<file path="config.mk">
export PLATFORM = asap7
export DESIGN_NAME = octal_sub_seq
export DESIGN_NICKNAME = d
export VERILOG_FILES = /design/src/rtl/octal_seq_pkg.sv /design/src/rtl/octal_sub.sv /design/src/rtl/octal_sub_seq.sv
export SDC_FILE = /design/constraint.sdc
export NUM_CORES = 1
export LEC_CHECK = 0
export ABC_AREA = 1
export BUFFER_PORTS_ARGS = -buffer_cell BUFx4_ASAP7_75t_R
export CAP_MARGIN = 20
export CORE_ASPECT_RATIO = 1.2
export CORE_UTILIZATION = 52
export CORNER = BC
export CTS_CLUSTER_DIAMETER = 8
export DETAILED_ROUTE_END_ITERATION = 6
export PLACE_DENSITY = 0.77
export SLEW_MARGIN = 5
export SYNTH_ARGS = -nofsm -noshare
export SYNTH_HDL_FRONTEND = slang
export SYNTH_SLANG_ARGS = --single-unit
export TNS_END_PERCENT = 50
</file>
<file path="constraint.sdc">
# times in ps, capacitances in fF
create_clock -name clk -period 274 [get_ports clk]
set_clock_uncertainty 10 [all_clocks]
set_input_delay 27.4 -clock clk [delete_from_list [all_inputs] [get_ports clk]]
set_output_delay 27.4 -clock clk [all_outputs]
set_load 5 [all_outputs]
</file>
<file path="src/rtl/octal_seq_pkg.sv">
// Shared types and helpers for the chunked octal subtraction sequencer.
// Holds chunk/digit widths, the sequencer state enum and the chunk borrow rule.
package octal_seq_pkg;

    localparam int CHUNK_W = 6;
    localparam int DIGIT_W = 3;

    typedef enum logic [1:0] {
        IDLE = 2'd0,
        RUN  = 2'd1,
        NEG  = 2'd2,
        DONE = 2'd3
    } seq_state_e;

    // Borrow out of one 2-digit chunk: a < b + cin, evaluated one bit wider
    function automatic logic chunk_borrow(
        input logic [CHUNK_W-1:0] a,
        input logic [CHUNK_W-1:0] b,
        input logic               cin
    );
        return {1'b0, a} < ({1'b0, b} + {{CHUNK_W{1'b0}}, cin});
    endfunction

endpackage

</file>
<file path="src/rtl/octal_sub.sv">
// Two-digit (6-bit) octal subtract datapath with borrow in/out.
// Ports: a_i, b_i (6b operands), cin_i (borrow in), d_o (difference), bout_o (borrow out).
module octal_sub
    import octal_seq_pkg::*;
(
    input  logic [CHUNK_W-1:0] a_i,
    input  logic [CHUNK_W-1:0] b_i,
    input  logic               cin_i,
    output logic [CHUNK_W-1:0] d_o,
    output logic               bout_o
);

    // Binary mod-64 subtraction is exactly 2-digit octal subtraction
    assign d_o    = a_i - b_i - {{(CHUNK_W-1){1'b0}}, cin_i};
    assign bout_o = chunk_borrow(a_i, b_i, cin_i);

endmodule

</file>
<file path="src/rtl/octal_sub_seq.sv">
// Multi-digit octal subtractor: one shared 6-bit octal_sub, one chunk per cycle,
// LS chunk first. Ports: clk, rst (async high), in_valid/in_ready + a/b operands,
// out_valid/out_ready + d/borrow_out result. Macro OCTAL_SEQ_NEG_EN adds a NEG
// pass that turns a negative result into its magnitude (borrow_out is the sign).
module octal_sub_seq
    import octal_seq_pkg::*;
#(
    parameter int DIGITS = 8
) (
    input  logic                      clk,
    input  logic                      rst,
    input  logic                      in_valid,
    output logic                      in_ready,
    input  logic [DIGIT_W*DIGITS-1:0] a,
    input  logic [DIGIT_W*DIGITS-1:0] b,
    output logic                      out_valid,
    input  logic                      out_ready,
    output logic [DIGIT_W*DIGITS-1:0] d,
    output logic                      borrow_out
);

    localparam int W      = DIGIT_W * DIGITS;
    localparam int CHUNKS = DIGITS / 2;
    localparam int IDX_W  = (CHUNKS > 1) ? $clog2(CHUNKS) : 1;
    localparam logic [IDX_W-1:0] LAST = IDX_W'(CHUNKS - 1);

    seq_state_e         state_q;
    logic [W-1:0]       a_q;
    logic [W-1:0]       b_q;
    logic [W-1:0]       d_q;
    logic [IDX_W-1:0]   idx_q;
    logic               borrow_q;
    logic               borrow_out_q;
    logic               in_ready_q;
    logic               out_valid_q;

    logic [CHUNK_W-1:0] sub_a_d;
    logic [CHUNK_W-1:0] sub_b_d;
    logic [CHUNK_W-1:0] sub_d;
    logic               sub_bout;

    // Operand select for the shared datapath; NEG computes 0 - d chunkwise
    always_comb begin
        sub_a_d = a_q[idx_q*CHUNK_W +: CHUNK_W];
        sub_b_d = b_q[idx_q*CHUNK_W +: CHUNK_W];
`ifdef OCTAL_SEQ_NEG_EN
        if (state_q == NEG) begin
            sub_a_d = '0;
            sub_b_d = d_q[idx_q*CHUNK_W +: CHUNK_W];
        end
`endif
    end

    octal_sub u_sub (
        .a_i    (sub_a_d),
        .b_i    (sub_b_d),
        .cin_i  (borrow_q),
        .d_o    (sub_d),
        .bout_o (sub_bout)
    );

    always_ff @(posedge clk or posedge rst) begin
        if (rst) begin
            state_q      <= IDLE;
            a_q          <= '0;
            b_q          <= '0;
            d_q          <= '0;
            idx_q        <= '0;
            borrow_q     <= 1'b0;
            borrow_out_q <= 1'b0;
            in_ready_q   <= 1'b1;
            out_valid_q  <= 1'b0;
        end else begin
            unique case (state_q)
                IDLE: begin
                    if (in_valid) begin
                        a_q        <= a;
                        b_q        <= b;
                        idx_q      <= '0;
                        borrow_q   <= 1'b0;
                        in_ready_q <= 1'b0;
                        state_q    <= RUN;
                    end
                end
                RUN: begin
                    d_q[idx_q*CHUNK_W +: CHUNK_W] <= sub_d;
                    borrow_q <= sub_bout;
                    idx_q    <= idx_q + 1'b1;
                    if (idx_q == LAST) begin
                        idx_q        <= '0;
                        borrow_out_q <= sub_bout;
`ifdef OCTAL_SEQ_NEG_EN
                        if (sub_bout) begin
                            borrow_q <= 1'b0;
                            state_q  <= NEG;
                        end else begin
                            out_valid_q <= 1'b1;
                            state_q     <= DONE;
                        end
`else
                        out_valid_q <= 1'b1;
                        state_q     <= DONE;
`endif
                    end
                end
`ifdef OCTAL_SEQ_NEG_EN
                NEG: begin
                    d_q[idx_q*CHUNK_W +: CHUNK_W] <= sub_d;
                    borrow_q <= sub_bout;
                    idx_q    <= idx_q + 1'b1;
                    if (idx_q == LAST) begin
                        idx_q       <= '0;
                        out_valid_q <= 1'b1;
                        state_q     <= DONE;
                    end
                end
`endif
                DONE: begin
                    if (out_ready) begin
                        out_valid_q <= 1'b0;
                        in_ready_q  <= 1'b1;
                        state_q     <= IDLE;
                    end
                end
                default: begin
                    in_ready_q  <= 1'b1;
                    out_valid_q <= 1'b0;
                    state_q     <= IDLE;
                end
            endcase
        end
    end

    assign in_ready   = in_ready_q;
    assign out_valid  = out_valid_q;
    assign d          = d_q;
    assign borrow_out = borrow_out_q;

endmodule
</file>
==> flow_summary.ini, run 1 <==
[floorplanning]
core_um2 = 125
die_area_um2 = 177
row_count = 45
width_of_the_chip_um = 12.3
die_h_um = 14.4
num_io_pins = 79
initial_utilization_pct = 53.1

[sta]
tightest_slew_ps = 109
relSlewSlack_pct = 66.0
hold_violations = 0
fmax_mhz = 3690
grt_setup_unrepaired = yes
period_needed_ps = 271
finalSetupViolations = 0
max_slew_vio_count = 0
final_min_period_over_clock_period_pct = 99.0

[clock_tree]
cts_made_buffers = 9
clk_buf_depth = 2
htree_levels = 3
clockRootBuffer = BUFx4
path_clk_slew_ps = 18
clkLatencyLatePin_ps = 48
cts_tree = built
cts.sinks = 80

[cells_and_area]
areaGrowthSynthToFinish_pct = 39.1
num_antenna_cells = 0
final_layout_size_suffix_gt1_share_pct = 44.6
final_design_area_no_fill_um2 = 92.1
net_total_in_the_final_layout = 813

[logic_synthesis]
post_synth.cell_area_avg_um2 = 0.141
netlist-cell-type-count = 34
ys_warn_count = 1
post_synth_inst_count = 469
synth_seq_cells = 80
seq_area_frac_synth_pct = 45.8
synthesis.area_um2 = 66.2

[drt]
wl_mm = 1.26
detail_route.first_pass.iterations = 4
post_dr_wirelength_cell_um = 1.48
ant_nets = 0
avgViaCountPerCell = 5.65
drtIter0Drc = 54
drc = 0
num_vias = 4826

[placed_design]
place_congestion = 0.570
dp.final_hpwl_um = 899
numPortBuffers = 78
area_after_dpl_um2 = 80.3

[setup_path]
worst_setup_path_end_kind = register
data_required_time_at_the_worst_endpoint_ps = 305
critical_path_peak_fanout = 7
critPathArrivalTime_ps = 302
start_kind = register
worstSetupStartpoint = idx_q[0]$_DFFE_PP0P_
critPathKind = reg -> reg
crit-reg2reg-launch = idx_q[0]$_DFFE_PP0P_

[grt]
grtUsageTotal_pct = 9.13
gr-total-overflow = 0
grt_util_m2_pct = 18.9
grt_pass1_vias = 4697
grt_most_used_layer = M3
first_pass_grt_wire_length_mm = 2.11
globalRoutem4Util_pct = 2.83
m3_usage_pct = 19.1
grt_start_max_net_pins = 33

[hold_path]
holdCritStartpoint = in_valid
worstHoldPathType = in -> reg

[run_status]
result_of_the_run = finished clean

[job]
max-cap-violations = 0
-- routing by layer --
layer / wire length, um / share of wire [%]
M6: 0 / 0
M2: 442 / 35
M4: 103 / 8.2
M5: 52 / 4.1
M3: 664 / 53
M7: 0 / 0
-- kinds of logic after synthesis --
kind of cell             share of synthesized area [%]
flip-flops                                        45.8
buffers and inverters                             8.81
adder cells (fa/ha/maj)                          0.815
XOR/XNOR                                          2.00
AND/OR/NAND/NOR                                   22.2
AO/OA/AOI/OAI                                     20.3
other                                           0.0661
-- stage by stage --
step / util, % / hold slack, ps / TNS, ps / setup slack (ps) / std cells
after floorplan: - / 22.3 / -231 / -15.0 / 548
after global placement: 64.4 / 28.4 / 0 / 2.97 / 715
after detailed placement: 64.4 / 29.2 / -7.45 / -1.28 / 715
after CTS: 72.5 / 0.00645 / 0 / 0.239 / 835
after global routing: 73.9 / 0.663 / -58.4 / -4.54 / 854
final: 73.9 / 3.76 / 0 / 2.81 / 854
-- cell usage after synthesis, drive strengths merged --
cell type | n | share of area (%)
INV | 85 | 6.0
NAND2 | 82 | 12
DFFASRHQN | 80 | 46
OA21 | 57 | 8.8
NOR2 | 47 | 6.6
AOI21 | 19 | 3.3
BUF | 18 | 2.8
OAI21 | 17 | 3.0
AO21 | 12 | 1.6
AOI22 | 11 | 2.4
OR2 | 8 | 1.1
XOR2 | 7 | 1.7
AND2 | 5 | 0.75
NAND3 | 5 | 1.4
AND3 | 3 | 0.40
FA | 2 | 0.62
NOR3 | 2 | 0.48
OA211 | 2 | 0.35
AO221 | 1 | 0.22
AO22 | 1 | 0.22
AO32 | 1 | 0.18
MAJ | 1 | 0.20
OAI22 | 1 | 0.22
TIEHI | 1 | 0.066
XNOR2 | 1 | 0.26
-- critical path: stages, from the launching register on --
cell and delay [ps]:
DFFASRHQNx1 50, BUFx6f 21, INVx5 8, BUFx3 19, NOR2x1 11, OAI21x1 14, NAND2x2 13, INVx2 12
BUFx3 17, OAI21x1 12, NAND3x1 17, OAI21x1 12, NOR2x1 10, NOR2x1 10, OAI21x1 14, AOI21x1 8
-- what timing repair did --
action	CTS	global route
gates resized for setup	6	4
setup buffers	8	16
hold endpoints to repair	71	3
endpoints found under the setup margin	17	22
pin swaps	2	18
hold buffers	96	3
-- final cells by class --
type                    instances  area [um2]
clock inverters                 1      0.0729
inverters                      85        4.05
fillers                       620        32.5
tie cells                      80        3.50
clock buffers                  15        1.92
repair buffers                218        19.4
flip-flops and latches         80        30.3
well taps                      90        2.62
multi-input cells             285        30.2
-- sequential cells by signal, summed over array words and instances, names as in the netlist --
register,cells
a_q,24
b_q,24
borrow_out,1
borrow_q,1
d,24
idx_q,2
in_ready,1
out_valid,1
state_q,2
-- final timing paths --
| kind | to | slack [ps] | cells past startpoint |
|---|---|---|---|
| worst max-delay path | borrow_out$_DFFE_PP0P_ | 3 | 15 |
| worst min-delay path | in_ready$_DFFE_PP1P_ | 4 | 4 |
| worst max register to register | borrow_out$_DFFE_PP0P_ | 3 | 15 |
| worst min register to register | out_valid$_DFFE_PP0P_ | 29 | 1 |
| max in group asynchronous | b_q[19]$_DFFE_PP0P_ | 180 | 4 |
| min in group asynchronous | a_q[6]$_DFFE_PP0P_ | 8 | 3 |
-- cell usage in the layout, fill, tap and decap left out, drive strengths merged, types with 2 or more instances in the layout --
master / count
AND3: 3
XOR2: 7
OAI21: 17
AO21: 12
OA211: 2
NAND2: 82
FA: 2
BUF: 233
TIEHI: 80
NOR3: 2
OR2: 8
INV: 86
NOR2: 47
DFFASRHQN: 80
AOI21: 19
OA21: 57
AND2: 5
AOI22: 11
NAND3: 5
Power of run 1 is left out: the tool's default activity adds up to more than one toggle a clock period on the data nets, which glitch-free logic cannot reach.
==> run 2, diff against run 1 <==
--- a/config.mk
+++ b/config.mk
@@ -5,7 +5,6 @@
 export SDC_FILE = /design/constraint.sdc
 export NUM_CORES = 1
 export LEC_CHECK = 0
-export ABC_AREA = 1
 export BUFFER_PORTS_ARGS = -buffer_cell BUFx4_ASAP7_75t_R
 export CAP_MARGIN = 20
 export CORE_ASPECT_RATIO = 1.2
==> flow_summary.ini, run 2 <==
[grt]
grt_pass1_vias = 4543
gr-total-overflow = 0
grtUsageTotal_pct = 9.40
grt_start_max_net_pins = 56
first_pass_grt_wire_length_mm = 2.09

[clock_tree]
cts_tree = built
clk_buf_depth = 2
clockRootBuffer = BUFx4
htree_levels = 3
cts_made_buffers = 9
cts.sinks = 80
path_clk_slew_ps = 18
clkLatencyLatePin_ps = 47

[logic_synthesis]
ys_warn_count = 1
seq_area_frac_synth_pct = 47.6
post-synth-top-count-cell = NAND2x1
netlist-cell-type-count = 34
post_synth_inst_count = 438
ys.flop_type = DFFASRHQNx1
ys_top_cells_by_area = DFFASRHQNx1 48%, NAND2x1 12%, OA21x2 12%, INVx1 3.8%, AO211x2 3.3%
async_reset_ff_share_pct = 100
synth_top_cell_by_area = DFFASRHQNx1
synth_top_area_share_pct = 47.6
synthesis.area_um2 = 63.7
synth_top_cells_by_count = 88 x NAND2x1, 80 x DFFASRHQNx1, 74 x OA21x2, 55 x INVx1
synth_seq_cells = 80
post_synth.cell_area_avg_um2 = 0.146

[drt]
post_dr_wirelength_cell_um = 1.55
ant_nets = 0
detail_route.first_pass.iterations = 4
drc = 0
avgViaCountPerCell = 5.93
drtIter0Drc = 116
wl_mm = 1.25
num_vias = 4752

[cells_and_area]
fin_cells = 802
final_design_area_no_fill_um2 = 87.7
layout_common_cells = 102 x BUFx2, 88 x NAND2x1, 87 x BUFx4, 80 x DFFASRHQNx1, 80 x TIEHIx1
num_antenna_cells = 0
multi_input_comb_area_um2 = 29.0
final_layout_size_suffix_gt1_share_pct = 51.0
final_common_cell = BUFx2
net_total_in_the_final_layout = 763
layout.filler_cells = 599
sequential_cell_area_um2 = 30.3
areaGrowthSynthToFinish_pct = 37.6

[run_status]
failed_checks = setup timing
result_of_the_run = finished, violations left

[floorplanning]
initial_utilization_pct = 53.4
die_h_um = 14.1
num_io_pins = 79
core_um2 = 119
row_count = 44
die_area_um2 = 171
width_of_the_chip_um = 12.1

[job]
max-cap-violations = 0

[sta]
grt_setup_unrepaired = yes
fmax_mhz = 3590
finalWorstSetupSlack_ps = -4.46
relSlewSlack_pct = 64.9
finalSetupViolations = 4
tightest_slew_ps = 112
max_slew_vio_count = 0
finalHoldWorstSlack_ps = 3.24
period_needed_ps = 278
final_min_period_over_clock_period_pct = 102
hold_violations = 0

[setup_path]
start_kind = register
worst_setup_path_end_kind = register
critPathKind = reg -> reg
data_required_time_at_the_worst_endpoint_ps = 297
critical_path_peak_fanout = 20
critPathArrivalTime_ps = 302

[placed_design]
placedCellCount = 684
area_after_dpl_um2 = 78.1
place_congestion = 0.583
placement.setup.worst_slack_ps = -3.03
numPortBuffers = 78
dp.final_hpwl_um = 886

[power_and_ir_drop]
pwr_density_cell_nw_per_um2 = 40800
worst_ir_drop_vdd_uv = 14900
total_leakage_power_nw = 46.2

[hold_path]
worstHoldPathType = in -> async
[run 2: through the flow]
stage | total power (W) | utilization, % | setup TNS [ps]
after floorplan | 0.00283 | - | -96.5
after global placement | 0.00318 | 65.5 | 0
after detailed placement | 0.00321 | 65.5 | -10.1
after CTS | 0.00357 | 73.3 | -12.2
after global routing | 0.00370 | 73.5 | -96.5
final | 0.00358 | 73.5 | -15.9
[run 2: path summary, 6_finish.rpt]
path	start	endpoint	slack [ps]	cells after the start
worst max-delay path	idx_q[1]$_DFFE_PP0P_	d[4]$_DFFE_PP0P_	-4	11
worst min-delay path	rst	d[19]$_DFFE_PP0P_	3	3
worst max register to register	idx_q[1]$_DFFE_PP0P_	d[4]$_DFFE_PP0P_	-4	11
worst min register to register	b_q[7]$_DFFE_PP0P_	b_q[7]$_DFFE_PP0P_	38	2
max in group asynchronous	rst	a_q[2]$_DFFE_PP0P_	184	4
min in group clk	out_ready	state_q[1]$_DFFE_PP0P_	10	4
[run 2: cell families (layout without fill, tap and decap cells)]
kind of cell             Yosys count  in the layout  share of synthesized area, %
buffers and inverters             81            278                          7.07
other                              1             80                        0.0686
AO/OA/AOI/OAI                    130            130                          23.7
flip-flops                        80             80                          47.6
adder cells (fa/ha/maj)            3              3                         0.846
XOR/XNOR                           9              9                          2.29
AND/OR/NAND/NOR                  134            134                          18.5
[run 2: layout make-up]
cell class              count  share of cell area (%)
well taps                  88                    2.93
repair buffers            205                    20.3
clock buffers              15                    2.14
multi-input cells         276                    33.1
tie cells                  80                    3.99
flip-flops and latches     80                    34.6
clock inverters             1                  0.0831
inverters                  57                    2.89
[run 2: where the power goes]
part	switching [W]	leakage, nW	internal (W)	total [W]
sequential	0.000177	9.84	0.000783	0.000960
clock	0.000144	1.58	0.000171	0.000315
combinational	0.00105	34.8	0.00125	0.00230
[run 2: repair_timing]
action / CTS / global route
pin swaps: 0 / 2
cloned: 0 / 0
gates resized for setup: 1 / 1
hold buffers: 99 / 1
hold endpoints to repair: 76 / 1
setup buffers: 1 / 1
setup endpoints to repair: 4 / 13
[run 2: critical path: stages, from the launching register on]
cell	delay, ps
DFFASRHQNx1	44
BUFx6f	18
BUFx3	28
OR2x2	21
OAI21x1	7
AO21x1	26
FAx1	25
INVx1	9
MAJx2	19
AO21x1	15
XNOR2x2	23
OA21x2	16
[run 2: per-layer routing]
layer  vias to the layer above  GRT usage [%]  wire length (um)
M1                        1876              -                 -
M2                        2576           20.0               460
M3                         248           19.8               642
M4                          52           3.41               102
M5                           0           2.60                40
M6                           0              0                 0
M7                           -              0                 0
(Power assumes the default switching activity.)
==> run 3, diff against run 2 <==
--- a/config.mk
+++ b/config.mk
@@ -12,9 +12,12 @@
 export CORNER = BC
 export CTS_CLUSTER_DIAMETER = 8
 export DETAILED_ROUTE_END_ITERATION = 6
+export MAX_ROUTING_LAYER = M5
 export PLACE_DENSITY = 0.77
 export SLEW_MARGIN = 5
 export SYNTH_ARGS = -nofsm -noshare
 export SYNTH_HDL_FRONTEND = slang
+export SYNTH_HIERARCHICAL = 1
+export SYNTH_MINIMUM_KEEP_SIZE = 0
 export SYNTH_SLANG_ARGS = --single-unit
 export TNS_END_PERCENT = 50
==> flow_summary.ini, run 3 <==
[run_status]
result_of_the_run = finished, violations left
failed_checks = setup timing

[setup_path]
start_kind = register
worst_path_most_repeated_cell = FAx1
r2r_setup_slk_ps = -29
critPathArrivalTime_ps = 326
critical_path_s_top_delay_family = adder cells
worst_setup_path_end_kind = register
critical_path_peak_fanout = 4
data_required_time_at_the_worst_endpoint_ps = 297
timing.critical_path.slowest_cell_delay_ps = 47
crit_chain = BUFx3, NAND2x1, OA211x2, AO21x2, FAx1, INVx1, FAx1, MAJx2, AOI21x1, XOR2x2, AND5x1, AO21x1
critPathKind = reg -> reg
critical_path.n_buffers_inverters = 2
cell_with_the_largest_stage_delay_on_the_worst_path = DFFASRHQNx1

[floorplanning]
die_area_um2 = 174
core_um2 = 123
die_h_um = 14.2
initial_utilization_pct = 52.7
row_count = 45
num_io_pins = 79
width_of_the_chip_um = 12.2

[power_and_ir_drop]
total_leakage_power_nw = 46.3
switch_pwr_w = 0.00145
p_total_w = 0.00374
pwr_density_cell_nw_per_um2 = 41900
combinationalPowerShare_pct = 67.4
worst_ir_drop_vdd_uv = 16400
cellInternalPower_w = 0.00229
netSwitchingFraction_pct = 38.7
power.share.clock_pct = 8.4
power.sequential.fraction_pct = 24.2

[cells_and_area]
areaGrowthSynthToFinish_pct = 37.4
final_layout_size_suffix_gt1_share_pct = 50.3
fin_cells = 816
final_common_cell = BUFx2
postLayoutCoreUtil_pct = 72.4
layout.filler_cells = 589
net_total_in_the_final_layout = 775
multi_input_comb_area_um2 = 29.0
sequential_cell_area_um2 = 30.3
layout_common_cells = 103 x BUFx2, 87 x BUFx4, 80 x DFFASRHQNx1, 80 x TIEHIx1, 63 x NAND2x1
final_design_area_no_fill_um2 = 89.3
num_antenna_cells = 0

[clock_tree]
clockRootBuffer = BUFx4
htree_levels = 3
path_clk_slew_ps = 17
cts.sinks = 80
clkLatencyLatePin_ps = 47
clk_buf_depth = 2
cts_tree = built
cts_made_buffers = 9

[drt]
post_dr_wirelength_cell_um = 1.68
drtIter0Drc = 93
wl_mm = 1.37
m4_wirelength_um = 108
drc = 0
m3_length_um = 775
num_vias = 5020
detail_route.first_pass.iterations = 4
avgViaCountPerCell = 6.15
m2Wirelength_um = 435
ant_nets = 0

[logic_synthesis]
ys.flop_type = DFFASRHQNx1
largest_family_of_logic_cells_by_synthesized_area = compound AO/OA/AOI/OAI gates
synth-xor-area-share_pct = 2.98
async_reset_ff_share_pct = 100
synth_top_cell_by_area = DFFASRHQNx1
simple_gate_share_of_the_synthesized_area_pct = 18.1
synth_top_area_share_pct = 46.7
synth_seq_cells = 80
synth_top_cells_by_count = 80 x DFFASRHQNx1, 63 x NAND2x1, 54 x OA21x2, 53 x INVx1, 33 x AO21x1
netlist-cell-type-count = 40
ys_warn_count = 33
post_synth.cell_area_avg_um2 = 0.147
ys_top_cells_by_area = DFFASRHQNx1 47%, NAND2x1 8.5%, OA21x2 8.5%, AO21x1 4.4%, INVx1 3.6%
post_synth_inst_count = 441
seq_area_frac_synth_pct = 46.7
synthAdderAreaFrac_pct = 1.23
post-synth-top-count-cell = DFFASRHQNx1
synthesis.area_um2 = 65.0
synth_compound_area_share_pct = 22.3

[grt]
gr-total-overflow = 0
grtUsageTotal_pct = 13.1
first_pass_grt_wire_length_mm = 2.25
grt_pass1_vias = 5028
grt_start_max_net_pins = 64

[placed_design]
area_after_dpl_um2 = 79.9
place_congestion = 0.624
placedCellCount = 699
numPortBuffers = 78
dp.final_hpwl_um = 970

[sta]
hold_violations = 0
period_needed_ps = 303
relSlewSlack_pct = 63.0
final_min_period_over_clock_period_pct = 111
totalNegativeSetupSlack_ps = -337
max_slew_vio_count = 0
finalSetupViolations = 20
fmax_mhz = 3300
grt_setup_unrepaired = yes
tightest_slew_ps = 118
finalWorstSetupSlack_ps = -29.1

[job]
max-cap-violations = 0

[hold_path]
worstHoldPathType = in -> reg
## run 3: cell types whose count changed after synthesis, sizes merged, moves of 4 or more
| cell | previous run | this run |
|---|---|---|
| AND2 | 18 | 5 |
| AND3 | 4 | 10 |
| AND5 | 0 | 19 |
| AO21 | 16 | 42 |
| AO211 | 9 | 1 |
| BUF | 24 | 32 |
| NAND2 | 88 | 63 |
| NOR2 | 8 | 1 |
| OA21 | 74 | 54 |
| OAI21 | 4 | 14 |
| XOR2 | 1 | 5 |
## run 3: layout make-up
cell class | count | share of cell area [%]
Clock inverter | 1 | 0.0817
Timing Repair Buffer | 222 | 21.6
Tie cell | 80 | 3.92
Inverter | 55 | 2.79
Sequential cell | 80 | 34.0
Tap cell | 90 | 2.94
Clock buffer | 15 | 2.11
Multi-Input combinational cell | 273 | 32.5
## run 3: path summary, 6_finish.rpt
path / cells after the start / to / startpoint
max: 12 / d[10]$_DFFE_PP0P_ / idx_q[1]$_DFFE_PP0P_
min: 4 / in_ready$_DFFE_PP1P_ / out_ready
max reg2reg: 12 / d[10]$_DFFE_PP0P_ / idx_q[1]$_DFFE_PP0P_
min reg2reg: 1 / in_ready$_DFFE_PP1P_ / in_ready$_DFFE_PP1P_
max in group asynchronous: 4 / b_q[2]$_DFFE_PP0P_ / rst
min in group asynchronous: 3 / d[7]$_DFFE_PP0P_ / rst
## run 3: kinds of logic (layout without fill, tap and decap cells)
group | Yosys count | in the layout
compound gates | 136 | 136
buf+inv | 87 | 293
xor+xnor | 12 | 12
simple gates | 120 | 120
fa+ha+maj | 5 | 5
other cells | 1 | 80
flops | 80 | 80
## run 3: worst min-delay path, stage by stage
cell and delay, ps:
BUFx2 11, BUFx4 18, NOR2x1 9, AOI22x1 8
## run 3: per-stage QoR
step | hold WS [ps] | setup slack, ps
after floorplan | 13.0 | -51.0
after global placement | 31.3 | -28.5
after detailed placement | 32.3 | -33.5
after CTS | 0.520 | -29.0
after global routing | 1.64 | -37.2
final | 3.44 | -29.1
## run 3: routing by layer
layer	GRT usage (%)	vias to the layer above	share of wire (%)
M1	-	1959	-
M2	18.9	2743	32
M3	23.9	271	57
M4	2.38	47	7.9
M5	3.30	0	3.7
M6	-	0	0
M7	-	-	0
## run 3: power by group through the flow
stage               logic, W  registers, W  clock network [W]
finish               0.00252      0.000904           0.000316
floorplan            0.00202      0.000894                  0
CTS                  0.00252      0.000904           0.000318
global placement     0.00243      0.000915                  0
detailed placement   0.00247      0.000916                  0
global route         0.00261      0.000915           0.000329
## run 3: timing repair
action,CTS,global route
hold buffers,100,1
setup endpoints to repair,21,21
setup buffers,1,1
hold endpoints to repair,71,1
pin swaps,6,1
resized for setup,5,0
